File: src/rtl/output_port_allocator.sv
// Per-output-direction allocator: round-robin port ownership (VC allocation),
// owner-only switch grants gated by downstream credits, and the registered output flit mux.
module output_port_allocator #(
  parameter int unsigned NUM_IN     = 5,
  parameter int unsigned FLIT_WIDTH = 12,
  parameter int unsigned BUFF_DEPTH = 8,
  parameter int unsigned CNT_WIDTH  = 8
) (
  input  logic                           Clk,
  input  logic                           Rst,
  input  logic [NUM_IN-1:0]              vc_arb_req,
  output logic [NUM_IN-1:0]              vc_arb_gnt,
  input  logic [NUM_IN-1:0]              sw_arb_req,
  output logic [NUM_IN-1:0]              sw_arb_gnt,
  input  logic [NUM_IN-1:0]              dec_buff_count,
  input  logic [NUM_IN*FLIT_WIDTH-1:0]   flit_in,
  output logic                           usage,
  output logic [CNT_WIDTH-1:0]           buff_count,
  input  logic                           credit_in,
  output logic [FLIT_WIDTH-1:0]          flit_out,
  output logic                           flit_valid
);

  localparam int unsigned IDX_W     = (NUM_IN > 1) ? $clog2(NUM_IN) : 1;
  localparam logic [1:0]  FLIT_TAIL = 2'd2;

  typedef enum logic [1:0] {
    ST_IDLE   = 2'd0,
    ST_ACTIVE = 2'd1,
    ST_XFER   = 2'd2
  } state_e;

  state_e                state_q, state_d;
  logic [IDX_W-1:0]      owner_q, owner_d;
  logic [IDX_W-1:0]      rr_ptr_q, rr_ptr_d;
  logic                  usage_q, usage_d;
  logic [CNT_WIDTH-1:0]  buff_count_q, buff_count_d;
  logic [NUM_IN-1:0]     vc_gnt_q, vc_gnt_d;
  logic [NUM_IN-1:0]     sw_gnt_q, sw_gnt_d;
  logic [FLIT_WIDTH-1:0] flit_out_q, flit_out_d;
  logic                  flit_valid_q, flit_valid_d;

  logic                  win_found;
  logic [IDX_W-1:0]      win_idx;
  logic [IDX_W-1:0]      cand_idx;
  int unsigned           cand;
  logic [FLIT_WIDTH-1:0] owner_flit;
  logic                  xfer_fire;
  logic                  credit_room;

  // Round-robin search over requesters, starting at rr_ptr_q
  always_comb begin
    win_found = 1'b0;
    win_idx   = '0;
    cand      = 0;
    cand_idx  = '0;
    for (int unsigned k = 0; k < NUM_IN; k++) begin
      cand     = (32'(rr_ptr_q) + k) % NUM_IN;
      cand_idx = IDX_W'(cand);
      if (!win_found && vc_arb_req[cand_idx]) begin
        win_found = 1'b1;
        win_idx   = cand_idx;
      end
    end
  end

  assign owner_flit  = flit_in[32'(owner_q)*FLIT_WIDTH +: FLIT_WIDTH];
  assign xfer_fire   = (state_q == ST_XFER) && dec_buff_count[owner_q];
  assign credit_room = (buff_count_q < CNT_WIDTH'(BUFF_DEPTH));

  // Next-state and registered-output logic
  always_comb begin
    state_d      = state_q;
    owner_d      = owner_q;
    rr_ptr_d     = rr_ptr_q;
    usage_d      = usage_q;
    buff_count_d = buff_count_q;
    vc_gnt_d     = '0;
    sw_gnt_d     = '0;
    flit_out_d   = flit_out_q;
    flit_valid_d = 1'b0;

    case (state_q)
      ST_IDLE: begin
        if (win_found) begin
          vc_gnt_d = NUM_IN'(1) << win_idx;
          usage_d  = 1'b1;
          owner_d  = win_idx;
          rr_ptr_d = (32'(win_idx) == NUM_IN - 1) ? '0 : win_idx + IDX_W'(1);
          state_d  = ST_ACTIVE;
        end
      end
      ST_ACTIVE: begin
        if (sw_arb_req[owner_q] && (buff_count_q != '0)) begin
          sw_gnt_d = NUM_IN'(1) << owner_q;
          state_d  = ST_XFER;
        end
      end
      ST_XFER: begin
        if (xfer_fire) begin
          flit_out_d   = owner_flit;
          flit_valid_d = 1'b1;
          if (owner_flit[1:0] == FLIT_TAIL) begin
            usage_d = 1'b0;
            state_d = ST_IDLE;
          end else begin
            state_d = ST_ACTIVE;
          end
        end
      end
      default: state_d = ST_IDLE;
    endcase

    // A returned credit and a transfer in the same cycle cancel out
    if (xfer_fire && !credit_in) begin
      buff_count_d = buff_count_q - CNT_WIDTH'(1);
    end else if (credit_in && !xfer_fire && credit_room) begin
      buff_count_d = buff_count_q + CNT_WIDTH'(1);
    end
  end

  always_ff @(posedge Clk or posedge Rst) begin
    if (Rst) begin
      state_q      <= ST_IDLE;
      owner_q      <= '0;
      rr_ptr_q     <= '0;
      usage_q      <= 1'b0;
      buff_count_q <= CNT_WIDTH'(BUFF_DEPTH);
      vc_gnt_q     <= '0;
      sw_gnt_q     <= '0;
      flit_out_q   <= '0;
      flit_valid_q <= 1'b0;
    end else begin
      state_q      <= state_d;
      owner_q      <= owner_d;
      rr_ptr_q     <= rr_ptr_d;
      usage_q      <= usage_d;
      buff_count_q <= buff_count_d;
      vc_gnt_q     <= vc_gnt_d;
      sw_gnt_q     <= sw_gnt_d;
      flit_out_q   <= flit_out_d;
      flit_valid_q <= flit_valid_d;
    end
  end

  assign vc_arb_gnt = vc_gnt_q;
  assign sw_arb_gnt = sw_gnt_q;
  assign usage      = usage_q;
  assign buff_count = buff_count_q;
  assign flit_out   = flit_out_q;
  assign flit_valid = flit_valid_q;

endmodule

File: config.mk
export PLATFORM = ihp-sg13g2
export DESIGN_NAME = output_port_allocator
export DESIGN_NICKNAME = d
export VERILOG_FILES = /design/src/rtl/output_port_allocator.sv
export SDC_FILE = /design/constraint.sdc
export NUM_CORES = 1
export LEC_CHECK = 0
export BUFFER_PORTS_ARGS = -buffer_cell sg13g2_buf_2
export CAP_MARGIN = 5
export CORE_MARGIN = 25
export CORE_UTILIZATION = 35
export CTS_CLUSTER_SIZE = 4
export DETAILED_ROUTE_END_ITERATION = 6
export GPL_TIMING_DRIVEN = 1
export PLACE_DENSITY = 0.63
export RECOVER_POWER = 25
export SETUP_SLACK_MARGIN = 0.2
export SYNTH_ARGS = -nofsm -noshare
export SYNTH_HDL_FRONTEND = slang
export SYNTH_SLANG_ARGS = --single-unit
File: constraint.sdc
create_clock -name Clk -period 4.2 [get_ports Clk]
set_clock_uncertainty 0.05 [all_clocks]
set_input_delay 0.21 -clock Clk [delete_from_list [all_inputs] [get_ports Clk]]
set_output_delay 0.21 -clock Clk [all_outputs]
set_load 0.005 [all_outputs]
======== Yosys cells after proc, flatten, opt, wreduce, memory -nomap -nowiden ========
Index checks and enable logic that the tools add are counted.
storage, ports and cells
  register bits after elaboration ......... 40
  input port bits ......................... 78
  output and inout bits ................... 32
  logic and storage cells ................. 105
cells by class
  add/sub/neg operators ................... 7
  multiply operators ...................... 1
  div/mod/pow operators ................... 5
  magnitude comparators ................... 7
  eq/ne operators ......................... 8
  shift-type cells ........................ 3
  multiplexer cells ....................... 42
  reduce and logical (&&, ||, !) cells .... 23
operator list
  kind                                                                           number
  32-bit by 3-bit remainder unit with 32-bit output (second input constant)      4
  60-bit by 8-bit variable part select with 12-bit output                        1
  3-bit by 3-bit remainder unit with 32-bit output (second input constant)       1
  3-bit by 4-bit less-than comparator with 1-bit output (second input constant)  6
  1-bit binary-select mux with 3-bit select                                      7
  5-bit 2-to-1 mux                                                               4
  1-bit 2-to-1 mux                                                               18
  3-bit 2-to-1 mux                                                               6
  8-bit 2-to-1 mux                                                               2
  1-bit by 3-bit left shift with 5-bit output (first input constant)             2
  1-bit logical AND                                                              9
  3-bit by 2-bit adder with 4-bit output (second input constant)                 2
  8-bit by 1-bit adder with 8-bit output (second input constant)                 1
  8-bit by 4-bit less-than comparator with 1-bit output (second input constant)  1
  8-bit nonzero test                                                             1
  8-bit by 1-bit subtractor with 8-bit output (second input constant)            1
  1-bit zero test                                                                6
  2-bit 2-to-1 mux                                                               3
  2-bit inequality test (second input constant)                                  3
  2-bit case mux with 3 select lines                                             1
  3-bit by 2-bit multiplier with 5-bit output (second input constant)            1
  3-bit by 1-bit adder with 4-bit output (second input constant)                 1
  3-bit by 3-bit adder with 4-bit output (second input constant)                 1
  2-bit == test (second input constant)                                          2
  10 further kinds                                                               12

======== Logic depth before layout (Yosys ltp) ========
Gate-level depths: netlist (run 1).
  word-level depth ........................ 19
  mapped depth ............................ 10
  depth with buffers taken out ............ 8

======== Worst setup path after synthesis (run 1) ========
Ideal clock, no wire load.
  path type ............................... input-to-reg
  start ................................... in vc_arb_req[3]
  end ..................................... reg rr_ptr_q[1]
  library setup time ...................... 0.121 ns
  arrival ................................. 1.386 ns
  required time ........................... 4.029 ns
  setup slack ............................. 2.643 ns
  cell stages on the path ................. 9
  path buffers ............................ 1
  path through ............................ buf_8 -> mux2_1 -> or2_1 -> a221oi_1 -> o21ai_1 -> or4_1 -> and3_2 -> or4_1 -> nand3_1
between the ends
  cells in the longest elaborated chain, start to end .. 17
  elaborated cells on any way between the ends .. 32
  those cells by class .................... add/sub (1); eq/ne (1); mux (21); reduce/logical (9)
RTL lines
  element                                                                  line  RTL
  start: declaration                                                       11    input logic [NUM_IN-1:0] vc_arb_req,
  1-bit binary-select mux with 3-bit select                                60    if (!win_found && vc_arb_req[cand_idx]) begin
  1-bit 2-to-1 mux (implied by the code)                                   60
  1-bit 2-to-1 mux                                                         60
  1-bit zero test                                                          60
  1-bit logical AND                                                        60
  1-bit 2-to-1 mux                                                         60
  1-bit zero test                                                          60
  1-bit logical AND                                                        60
  1-bit 2-to-1 mux                                                         60
  1-bit zero test                                                          60
  1-bit logical AND                                                        60
  1-bit 2-to-1 mux                                                         60
  1-bit zero test                                                          60
  1-bit logical AND                                                        60
  3-bit 2-to-1 mux                                                         60
  3-bit by 1-bit adder with 3-bit output or 3-bit == test (tied branches)  89    rr_ptr_d = (32'(win_idx) == NUM_IN - 1) ? '0 : win_idx + IDX_W'(1);
  3-bit 2-to-1 mux                                                         89
  end signal: assignment                                                   136   rr_ptr_q <= rr_ptr_d;
  end: declaration                                                         35    logic [IDX_W-1:0] rr_ptr_q, rr_ptr_d;
Parallel ways exist; a longest one is shown, timed or not. The select of a mux whose other input is x is not followed.
A chain may end at the register's enable or synchronous reset.

======== Worst setup path after layout (run 1) ========
  start ................................... reg rr_ptr_q[1]
  end ..................................... reg rr_ptr_q[1]
between the ends
  cells in the longest elaborated chain, start to end .. 18
  elaborated cells on any way between the ends .. 41
  those cells by class .................... add/sub (5); div (5); eq/ne (1); mux (21); reduce/logical (9)
RTL lines
  element
  branches (longest 18 deep; another with 32-bit by 3-bit remainder unit with 32-bit output)
Parallel ways; which one is timed is not known. The select of a mux whose other input is x is not followed.

==> results of run 1 <==
## metrics by stage
stage	cells	hold WS (ns)	utilization	setup slack, ns
6_report	439	0.163	0.440	2.12
5_1_grt	439	0.135	0.440	1.96
4_1_cts	439	0.152	0.440	2.12
3_5_place_dp	430	0.234	0.431	2.13
3_3_place_gp	430	0.230	0.431	2.21
2_1_floorplan	312	0.224	-	2.64
## how the worst max path moves through the flow
| stage | from | endpoint | slack, ns | depth (start not counted) |
|---|---|---|---|---|
| floorplan | vc_arb_req[3] | rr_ptr_q[1]$_DFFE_PP0P_ | 2.64 | 9 |
| global placement | rr_ptr_q[1]$_DFFE_PP0P_ | rr_ptr_q[1]$_DFFE_PP0P_ | 2.21 | 11 |
| detailed placement | rr_ptr_q[1]$_DFFE_PP0P_ | rr_ptr_q[1]$_DFFE_PP0P_ | 2.13 | 11 |
| CTS | rr_ptr_q[1]$_DFFE_PP0P_ | rr_ptr_q[1]$_DFFE_PP0P_ | 2.12 | 11 |
| global route | rr_ptr_q[1]$_DFFE_PP0P_ | rr_ptr_q[1]$_DFFE_PP0P_ | 1.96 | 11 |
| finish | rr_ptr_q[1]$_DFFE_PP0P_ | rr_ptr_q[1]$_DFFE_PP0P_ | 2.12 | 11 |
## routing by layer
| metal | vias to the layer above | wire length, um | global-route usage |
|---|---|---|---|
| Metal1 | 1431 | - | - |
| Metal2 | 1297 | 8030 | 0.163 |
| Metal3 | 71 | 4910 | 0.0817 |
| Metal4 | 2 | 270 | 0 |
| Metal5 | - | 7 | 0 |
## kinds of logic after synthesis
group,count (synthesis),share of synthesized area
mux,24,0.148
simple gates,131,0.233
xor+xnor,9,0.0257
compound gates,73,0.147
flops,40,0.385
buf+inv,35,0.0610
## synth_stat cells (2+ instances only)
master	number	area, um2
dfrbpq_1	40	1960
nor2_1	29	210
a21oi_1	21	191
o21ai_1	21	191
a22oi_1	19	206
nand2_1	18	131
mux4_1	16	610
inv_1	14	76.2
nand2b_1	13	118
nor3_1	13	118
buf_1	11	79.8
nor2b_1	11	99.8
nor4_1	10	109
and2_1	9	81.6
a21o_1	8	102
mux2_1	8	145
nand3_1	6	54.4
buf_2	5	45.4
or2_1	5	45.4
xnor2_1	5	72.6
a221oi_1	4	58.1
buf_8	4	94.3
xor2_1	4	58.1
or4_1	3	43.5
and3_1	2	25.4
and4_1	2	29.0
nand2_2	2	21.8
nand4_1	2	21.8
or3_1	2	25.4
## worst max-delay path, stage by stage, from the launching register on
cell      delay (ns)
dfrbpq_1        0.19
buf_1           0.17
buf_1           0.19
buf_1           0.23
mux2_1          0.22
a22oi_1         0.09
o21ai_1         0.10
a21o_1          0.15
or4_1           0.22
and3_2          0.12
or4_1           0.20
nand3_1         0.05
## layout make-up
type                            instances  area, um2
Clock buffer                            9        131
Fill cell                             868       7880
Inverter                               14       76.2
Multi-Input combinational cell        237       2820
Sequential cell                        40       1960
Timing Repair Buffer                  139       1200
## power breakdown
part | internal [uW] | total, uW | switching, uW
clock | 78.4 | 157 | 77.9
combinational | 475 | 981 | 506
sequential | 733 | 806 | 73.8
## state kept, by name, summed over array words and instances (netlist names)
| signal | count |
|---|---|
| flit_out | 12 |
| buff_count | 8 |
| sw_arb_gnt | 5 |
| vc_arb_gnt | 5 |
| owner_q | 3 |
| rr_ptr_q | 3 |
| state_q | 2 |
| flit_valid | 1 |
| usage | 1 |
## placed cells by master (no fill, tap or decap), types with 2 or more instances in the layout
| master | Yosys | routed |
|---|---|---|
| nand2_1 | 18 | 18 |
| nor4_1 | 10 | 10 |
| inv_1 | 14 | 14 |
| a21o_1 | 8 | 8 |
| buf_4 | 1 | 9 |
| nand3_1 | 6 | 6 |
| and2_1 | 9 | 9 |
| nor3_1 | 13 | 13 |
| a21oi_1 | 21 | 21 |
| buf_1 | 11 | 34 |
| and4_1 | 2 | 2 |
| o21ai_1 | 21 | 21 |
| xnor2_1 | 5 | 5 |
| or3_1 | 2 | 2 |
| dfrbpq_1 | 40 | 40 |
| or2_1 | 5 | 5 |
| nand4_1 | 2 | 2 |
| or4_1 | 3 | 3 |
| nand2b_1 | 13 | 13 |
| nand2_2 | 2 | 2 |
| xor2_1 | 4 | 4 |
| a22oi_1 | 19 | 19 |
| mux4_1 | 16 | 16 |
| buf_2 | 5 | 105 |
| and3_1 | 2 | 2 |
| a221oi_1 | 4 | 4 |
| nor2b_1 | 11 | 11 |
| nor2_1 | 29 | 29 |
| mux2_1 | 8 | 8 |
==> results by group, run 1 <==
Timing
  • Min Clock Period, post-route: 2.08 ns
  • Final Hold Fails: 0
  • Max-fanout violation count: 0
  • Slew @ Worst Pin: 0.340 ns
  • Setup TNS: 0 ns
  • Final period util: 0.496
  • Final slew viol count: 0
  • Max-Slew Margin vs Limit: 0.864
  • # setup viols final: 0
  • RSZ-0062 raised after global routing: no
  • F_max: 480 MHz

Pwr
  • Leakage power: 0.524 uW
  • Final Power: 1940 uW
  • PD cells: 314 nW/um2
  • Max VDD drop: 0.00634 V

Critical path
  • Crit path max fanout: 8
  • FF-to-FF End: rr_ptr_q[1]$_DFFE_PP0P_
  • Reg2Reg Depth: 11
  • Critical Path Sink Type: register
  • Flop2flop setup slack: 2.12 ns
  • Worst Path Arrival: 2.13 ns
  • Setup CP Type: register to register
  • FF-to-FF Start: rr_ptr_q[1]$_DFFE_PP0P_
  • Worst EP required: 4.25 ns
  • Startpoint types: register

GRT
  • Global-route total usage across every layer: 0.0588
  • Vias in the first global route: 2804
  • First-pass GRT wire length: 19.3 mm
  • Initial antenna violation count: 0
  • GR Overflow Total: 0
  • Largest net degree at the start of global routing: 9

Status
  • Outcome: finished clean

CTS
  • Post-cts resize count: 0
  • Setup Buffers After CTS: 0
  • # hold bufs at CTS: 0
  • Clock Pin Slew Worst Setup and Hold Paths: 0.04 ns
  • TritonCTS buffer count: 9
  • Root Buffer: buf_4
  • H-tree depth: 3
  • CTS tree: built
  • Clk sinks: 40
  • Worst-Skew Late Latency: 0.22 ns
  • Clock buffer depth: 2

Drt
  • DRT Pass-1 Iters: 4
  • DRC: 0
  • WL final: 13.2 mm
  • Final ANT Viol Nets: 0
  • Vias per cell: 6.38
  • DR WL/cell: 30.1 um
  • DRT iter0 DRCs: 108
  • DR vias: 2801

Hold path
  • Worst Hold Class: input pin to register
  • Hold Path Stages: 3
  • WHS Endpoint: flit_out[8]$_DFFE_PP0P_
  • Hold Crit Start: flit_in[56]

Floorplanning
  • Die width: 171 um
  • Core ar.: 14100 um2
  • Num ports: 110
  • Die Area: 29100 um2
  • Site Rows: 31
  • Initial cell density of the core: 0.362
  • Die Ht: 171 um
  • Tap Cells: 0

Final layout
  • Fraction of final layout cells sized beyond drive strength 1: 0.271
  • Design area: 6190 um2
  • Layout area overhead: 21.5%
  • Final #Nets: 519
  • Antenna diodes: 0

Placed design
  • Final Wtd Congestion: 0.525
  • IO Port Bufs: 109
  • Post-DP Area: 6060 um2
  • DP HPWL: 11.3 mm

Yosys
  • Synth cell types: 34
  • Post-Syn Nets: 390
  • #FFs+latches synth: 40
  • Post-synthesis sequential area ratio: 0.385
  • Syn. warnings: 1
  • Post-synth top flop: dfrbpq_1
  • Mapped Cells: 312
  • Synthesized area: 5090 um2
  • Avg Cell Area, Syn: 16.3 um2

Job
  • Max_cap viols: 0
(Power assumes the default switching activity.)
==> run 2: changes to the inputs <==
--- a/config.mk
+++ b/config.mk
@@ -12,7 +12,7 @@
 export CTS_CLUSTER_SIZE = 4
 export DETAILED_ROUTE_END_ITERATION = 6
 export GPL_TIMING_DRIVEN = 1
-export PLACE_DENSITY = 0.63
+export PLACE_DENSITY = 0.65
 export RECOVER_POWER = 25
 export SETUP_SLACK_MARGIN = 0.2
 export SYNTH_ARGS = -nofsm -noshare
==> constraint.sdc (replaced) <==
create_clock -name Clk -period 1.9 [get_ports Clk]
set_clock_uncertainty 0.05 [all_clocks]
set_input_delay 0.095 -clock Clk [delete_from_list [all_inputs] [get_ports Clk]]
set_output_delay 0.095 -clock Clk [all_outputs]
set_load 0.005 [all_outputs]
==> results by group, run 2 (same netlist as run 1, synthesis figures left out) <==
Status
  • Outcome: finished clean

Drt
  • WL final: 13.6 mm (+2.8%)
  • Wl on Metal2: 8.34 mm (+3.8%)
  • DR WL/cell: 29.0 um (-3.6%)
  • DR vias: 2884 (+3.0%)
  • Final ANT Viol Nets: 0 (unchanged)
  • Vias per cell: 6.16 (-3.4%)
  • DRC: 0 (unchanged)
  • Metal3 WL: 4.80 mm (-2.2%)
  • DRT Pass-1 Iters: 4 (unchanged)
  • DRT iter0 DRCs: 130 (+20%)
  • DR WL Metal4: 455 um (+69%)

Hold path
  • Hold Crit Start: flit_in[55]
  • Worst Hold Class: input pin to register
  • Hold Path Stages: 3 (unchanged)
  • WHS Endpoint: flit_out[7]$_DFFE_PP0P_

Critical path
  • Worst path depth: 10 (-1)
  • Worst Path Arrival: 1.75 ns (-0.38 ns)
  • Critical Path Max Stage Delay: 0.26 ns (+0.03 ns)
  • Cell mode on critical path: o21ai_1
  • Flop2flop setup slack: 0.18 ns (-1.94 ns)
  • Delay-heaviest family, CP: multiplexers
  • Worst EP required: 1.93 ns (-2.32 ns)
  • FF-to-FF End: rr_ptr_q[0]$_DFFE_PP0P_
  • Reg2Reg Depth: 10 (-1)
  • Cell chain of the critical path: buf_2 -> mux2_1 -> mux4_1 -> buf_1 -> nand2_1 -> o21ai_1 -> a221oi_1 -> o21ai_1 -> or3_1 -> o21ai_1
  • Setup CP Type: register to register
  • CP bufs+invs: 2 (-1)
  • Startpoint types: register
  • Critical Path Sink Type: register
  • Slowest-stage cell, CP: mux4_1
  • Crit path max fanout: 8 (unchanged)
  • FF-to-FF Start: rr_ptr_q[2]$_DFFE_PP0P_

CTS
  • Clk sinks: 40 (unchanged)
  • TritonCTS buffer count: 9 (unchanged)
  • CTS tree: built
  • Root Buffer: buf_4
  • Clock buffer depth: 2 (unchanged)
  • Clock Pin Slew Worst Setup and Hold Paths: 0.04 ns (about the same)
  • H-tree depth: 3 (unchanged)
  • Worst-Skew Late Latency: 0.22 ns (about the same)
  • # hold bufs at CTS: 0 (unchanged)

Pwr
  • Leakage power: 0.501 uW (-4.2%)
  • Max VDD drop: 0.0133 V (+110%)
  • Combinational Power Share: 0.534 (+0.029)
  • Final Power: 4570 uW (+140%)
  • Switch share: 0.337 (-0.00125)
  • PD cells: 703 nW/um2 (+120%)
  • Clock power share: 0.075 (-0.006)
  • P_sw: 1540 uW (+130%)
  • Internal Power: 3030 uW (+140%)
  • Register share of total power: 0.391 (-0.024)

Timing
  • Slew @ Worst Pin: 0.342 ns (+0.00132 ns)
  • Min Clock Period, post-route: 1.72 ns (-0.361 ns)
  • Final Hold Fails: 0 (unchanged)
  • Setup TNS: 0 ns (unchanged)
  • Final period util: 0.906 (+0.410)
  • F_max: 581 MHz (+21%)
  • Final slew viol count: 0 (unchanged)
  • # setup viols final: 0 (unchanged)
  • Max-fanout violation count: 0 (unchanged)
  • Max-Slew Margin vs Limit: 0.864 (about the same)
  • RSZ-0062 raised after global routing: yes

GRT
  • GR Overflow Total: 0 (unchanged)
  • Global-route total usage across every layer: 0.0592 (+0.000410)
  • Initial antenna violation count: 0 (unchanged)
  • First-pass GRT wire length: 19.5 mm (+1.2%)
  • Largest net degree at the start of global routing: 9 (unchanged)
  • Vias in the first global route: 2873 (+2.5%)

Final layout
  • Layout area overhead: 27.8%
  • Fraction of final layout cells sized beyond drive strength 1: 0.306 (+0.0345)
  • Commonest non-fill, non-tap cells in the layout: buf_2, buf_1, dfrbpq_1, nor2_1
  • Most common cell after layout, fill and taps aside: buf_2
  • Largest register FFs: 12 (unchanged)
  • Final #Nets: 548 (+5.6%)
  • Antenna diodes: 0 (unchanged)

Floorplanning
  • Tap Cells: 0 (unchanged)
  • Initial cell density of the core: 0.362 (unchanged)
  • Die Area: 29100 um2 (unchanged)
  • Num ports: 110 (unchanged)
  • Site Rows: 31 (unchanged)
  • Core ar.: 14100 um2 (unchanged)
  • Die Ht: 171 um (unchanged)
  • Die width: 171 um (unchanged)

Placed design
  • DP HPWL: 11.5 mm (+1.3%)
  • Final Wtd Congestion: 0.522 (-0.42%)
  • IO Port Bufs: 109 (unchanged)

Job
  • Max_cap viols: 0 (unchanged)
## run 2: worst max path at each step
stage | slack, ns | startpoint | end
4_1_cts | 0.21 | rr_ptr_q[2]$_DFFE_PP0P_ | rr_ptr_q[1]$_DFFE_PP0P_
5_1_grt | 0.08 | rr_ptr_q[2]$_DFFE_PP0P_ | rr_ptr_q[0]$_DFFE_PP0P_
6_report | 0.18 | rr_ptr_q[2]$_DFFE_PP0P_ | rr_ptr_q[0]$_DFFE_PP0P_
3_5_place_dp | 0.13 | rr_ptr_q[2]$_DFFE_PP0P_ | rr_ptr_q[1]$_DFFE_PP0P_
3_3_place_gp | 0.17 | rr_ptr_q[2]$_DFFE_PP0P_ | rr_ptr_q[1]$_DFFE_PP0P_
2_1_floorplan | 0.37 | rr_ptr_q[2]$_DFFE_PP0P_ | rr_ptr_q[1]$_DFFE_PP0P_
## run 2: layout make-up
type                       count  area (um2)
multi-input combinational    237        2880
timing repair buffer         168        1450
sequential                    40        1960
clock buffer                   9         131
fill                         880        7560
inverter                      14        78.0
## run 2: worst register-to-register path, stage delays in order, from the launching register on
cell and delay, ns:
dfrbpq_2 0.25, buf_2 0.12, mux2_1 0.19, mux4_1 0.26
buf_1 0.10, nand2_1 0.04, o21ai_1 0.06, a221oi_1 0.14
o21ai_1 0.15, or3_1 0.18, o21ai_1 0.04
## run 2: power by group through the flow
stage,clock network (uW),logic (uW),registers (uW)
6_report,343,2440,1790
3_3_place_gp,0,2190,1790
3_5_place_dp,0,2220,1790
2_1_floorplan,0,1620,1750
4_1_cts,358,2280,1780
5_1_grt,388,2660,1820
## run 2: layer usage
layer   share of wire  vias up  global-route usage
Metal1              -     1499                   -
Metal2           0.61     1324               0.169
Metal3           0.35       61              0.0780
Metal4          0.033        0                   0
Metal5              0        -                   0
## run 2: metrics by stage
stage | std cells | util | cell area, um2 | setup WS, ns | hold slack [ns]
2_1_floorplan | 312 | - | 5090 | 0.374 | 0.199
3_3_place_gp | 441 | 0.437 | 6150 | 0.172 | 0.232
3_5_place_dp | 441 | 0.437 | 6150 | 0.128 | 0.243
4_1_cts | 457 | 0.451 | 6340 | 0.207 | 0.0410
5_1_grt | 468 | 0.463 | 6510 | 0.0842 | 0.0236
6_report | 468 | 0.463 | 6510 | 0.179 | 0.0528
## run 2: what timing repair did
| item | CTS | global route |
|---|---|---|
| pin swaps | 4 | 11 |
| resized for setup | 5 | 16 |
| setup endpoints to repair | 9 | 13 |
| setup buffers | 7 | 11 |
==> run 3: changes to the inputs <==
--- a/config.mk
+++ b/config.mk
@@ -12,6 +12,7 @@
 export CTS_CLUSTER_SIZE = 4
 export DETAILED_ROUTE_END_ITERATION = 6
 export GPL_TIMING_DRIVEN = 1
+export MAX_ROUTING_LAYER = Metal4
 export PLACE_DENSITY = 0.65
 export RECOVER_POWER = 25
 export SETUP_SLACK_MARGIN = 0.2
==> results by group, run 3 (same netlist as run 1, synthesis figures left out) <==
Critical path
  • Critical Path Sink Type: register
  • Startpoint types: register
  • FF-to-FF Start: rr_ptr_q[2]$_DFFE_PP0P_
  • FF-to-FF End: rr_ptr_q[1]$_DFFE_PP0P_
  • Critical Path Start: rr_ptr_q[2]$_DFFE_PP0P_
  • Reg2Reg Depth: 10 (unchanged)
  • Crit path to: rr_ptr_q[1]$_DFFE_PP0P_
  • Worst Path Arrival: 1.77 ns (+0.02 ns)
  • Setup CP Type: register to register
  • Flop2flop setup slack: 0.17 ns (about the same)
  • Worst EP required: 1.95 ns (+0.02 ns)
  • Crit path max fanout: 8 (unchanged)

CTS
  • Clk sinks: 40 (unchanged)
  • Clock Pin Slew Worst Setup and Hold Paths: 0.04 ns (about the same)
  • H-tree depth: 3 (unchanged)
  • Worst-Skew Late Latency: 0.22 ns (about the same)
  • # hold bufs at CTS: 0 (unchanged)
  • Root Buffer: buf_4
  • CTS tree: built
  • TritonCTS buffer count: 9 (unchanged)
  • Clock buffer depth: 2 (unchanged)

Final layout
  • Antenna diodes: 0 (unchanged)
  • Largest register FFs: 12 (unchanged)
  • Most common cell after layout, fill and taps aside: buf_2
  • Final #Nets: 548 (unchanged)
  • Fraction of final layout cells sized beyond drive strength 1: 0.303 (-0.00214)
  • Design area: 6500 um2 (about the same)
  • Layout area overhead: 27.8% (about the same)
  • Final core utilization: 0.463 (about the same)
  • Commonest non-fill, non-tap cells in the layout: buf_2, buf_1, dfrbpq_1, nor2_1

Pwr
  • Max VDD drop: 0.0133 V (+0.47%)
  • Leakage power: 0.501 uW (-0.17%)
  • PD cells: 703 nW/um2 (about the same)

Floorplanning
  • Initial cell density of the core: 0.362 (unchanged)
  • Core ar.: 14100 um2 (unchanged)
  • Site Rows: 31 (unchanged)
  • Die width: 171 um (unchanged)
  • Tap Cells: 0 (unchanged)
  • Die Area: 29100 um2 (unchanged)
  • Die Ht: 171 um (unchanged)
  • Num ports: 110 (unchanged)

Timing
  • F_max: 579 MHz (-0.41%)
  • Max-Slew Margin vs Limit: 0.862 (-0.00135)
  • Final slew viol count: 0 (unchanged)
  • Final period util: 0.909 (+0.00374)
  • Setup TNS: 0 ns (unchanged)
  • Max-fanout violation count: 0 (unchanged)
  • Hold slack final: 0.0538 ns (+0.000994 ns)
  • RSZ-0062 raised after global routing: yes
  • Min Clock Period, post-route: 1.73 ns (+0.00711 ns)
  • # setup viols final: 0 (unchanged)
  • Final Hold Fails: 0 (unchanged)
  • Fin worst setup slack: 0.172 ns (-0.00712 ns)
  • Slew @ Worst Pin: 0.345 ns (+0.00339 ns)

Drt
  • Wl on Metal2: 8.52 mm (+2.1%)
  • WL final: 13.7 mm (+0.57%)
  • Final ANT Viol Nets: 0 (unchanged)
  • DRT iter0 DRCs: 142 (+9.2%)
  • DR WL/cell: 29.2 um (+0.57%)
  • Vias per cell: 6.16 (about the same)
  • DRC: 0 (unchanged)
  • DR WL Metal4: 332 um (-27%)
  • Metal3 WL: 4.82 mm (+0.44%)
  • Top Metal Used: Metal4
  • DR vias: 2882 (-0.069%)
  • DRT Pass-1 Iters: 4 (unchanged)

Job
  • Max_cap viols: 0 (unchanged)

Status
  • Outcome: finished clean

Placed design
  • IO Port Bufs: 109 (unchanged)
  • DP HPWL: 11.5 mm (unchanged)
  • Setup WS pre-CTS: 0.128 ns (unchanged)
  • Post-DP Area: 6150 um2 (unchanged)
  • Final Wtd Congestion: 0.647 (+24%)

GRT
  • Vias in the first global route: 2902 (+1.0%)
  • Initial antenna violation count: 0 (unchanged)
  • First-pass GRT wire length: 19.5 mm (unchanged)
  • Largest net degree at the start of global routing: 9 (unchanged)
  • GR Overflow Total: 0 (unchanged)
  • Global-route total usage across every layer: 0.0819 (+0.0227)

Hold path
  • Worst Hold Class: input pin to register
-- run 3: cell count changes in the layout (fill, tap and decap cells not counted) --
cell | before | now
buf_2 | 115 | 114
buf_1 | 51 | 52
-- run 3: timing repair --
action	CTS	global route
endpoints found under the setup margin	9	13
cloned	0	0
pin swaps	4	11
resized for setup	5	15
setup buffers	7	11
-- run 3: routing by layer --
metal | track usage | vias up
Metal1 | - | 1497
Metal4 | 0 | 0
Metal2 | 0.168 | 1323
Metal5 | - | -
Metal3 | 0.0784 | 62
-- run 3: area by class of cell --
class	instances	area, um2
Clock buffer	9	131
Fill cell	886	7560
Inverter	14	78.0
Multi-Input combinational cell	237	2880
Sequential cell	40	1960
Timing Repair Buffer	168	1450
-- run 3: worst min path at each step --
stage | depth (start not counted) | start | endpoint | slack, ns
after floorplan | 2 | flit_in[58] | flit_out[10]$_DFFE_PP0P_ | 0.20
after global placement | 1 | buff_count[7]$_DFFE_PP0P_ | buff_count[7]$_DFFE_PP0P_ | 0.23
after detailed placement | 2 | flit_out[5]$_DFFE_PP0P_ | flit_out[5]$_DFFE_PP0P_ | 0.24
after CTS | 3 | flit_in[52] | flit_out[4]$_DFFE_PP0P_ | 0.04
after global routing | 3 | flit_in[52] | flit_out[4]$_DFFE_PP0P_ | 0.02
final | 3 | flit_in[55] | flit_out[7]$_DFFE_PP0P_ | 0.05
-- run 3: stage by stage --
stage,power [uW],cells
after floorplan,3370,312
after detailed placement,4010,441
after global placement,3980,441
after CTS,4420,457
final,4570,468
after global routing,4870,468
-- run 3: worst max-delay path, stage by stage, from the launching register on --
cell      delay [ns]
dfrbpq_2        0.24
buf_2           0.11
mux2_1          0.16
mux4_1          0.24
buf_2           0.11
buf_1           0.07
nor2b_1         0.12
nand4_1         0.13
and3_2          0.15
or4_1           0.18
nand3_1         0.05
-- run 3: where the power goes --
group          internal [uW]  switching (uW)
Sequential              1620             164
Clock                    173             173
Combinational           1230            1210
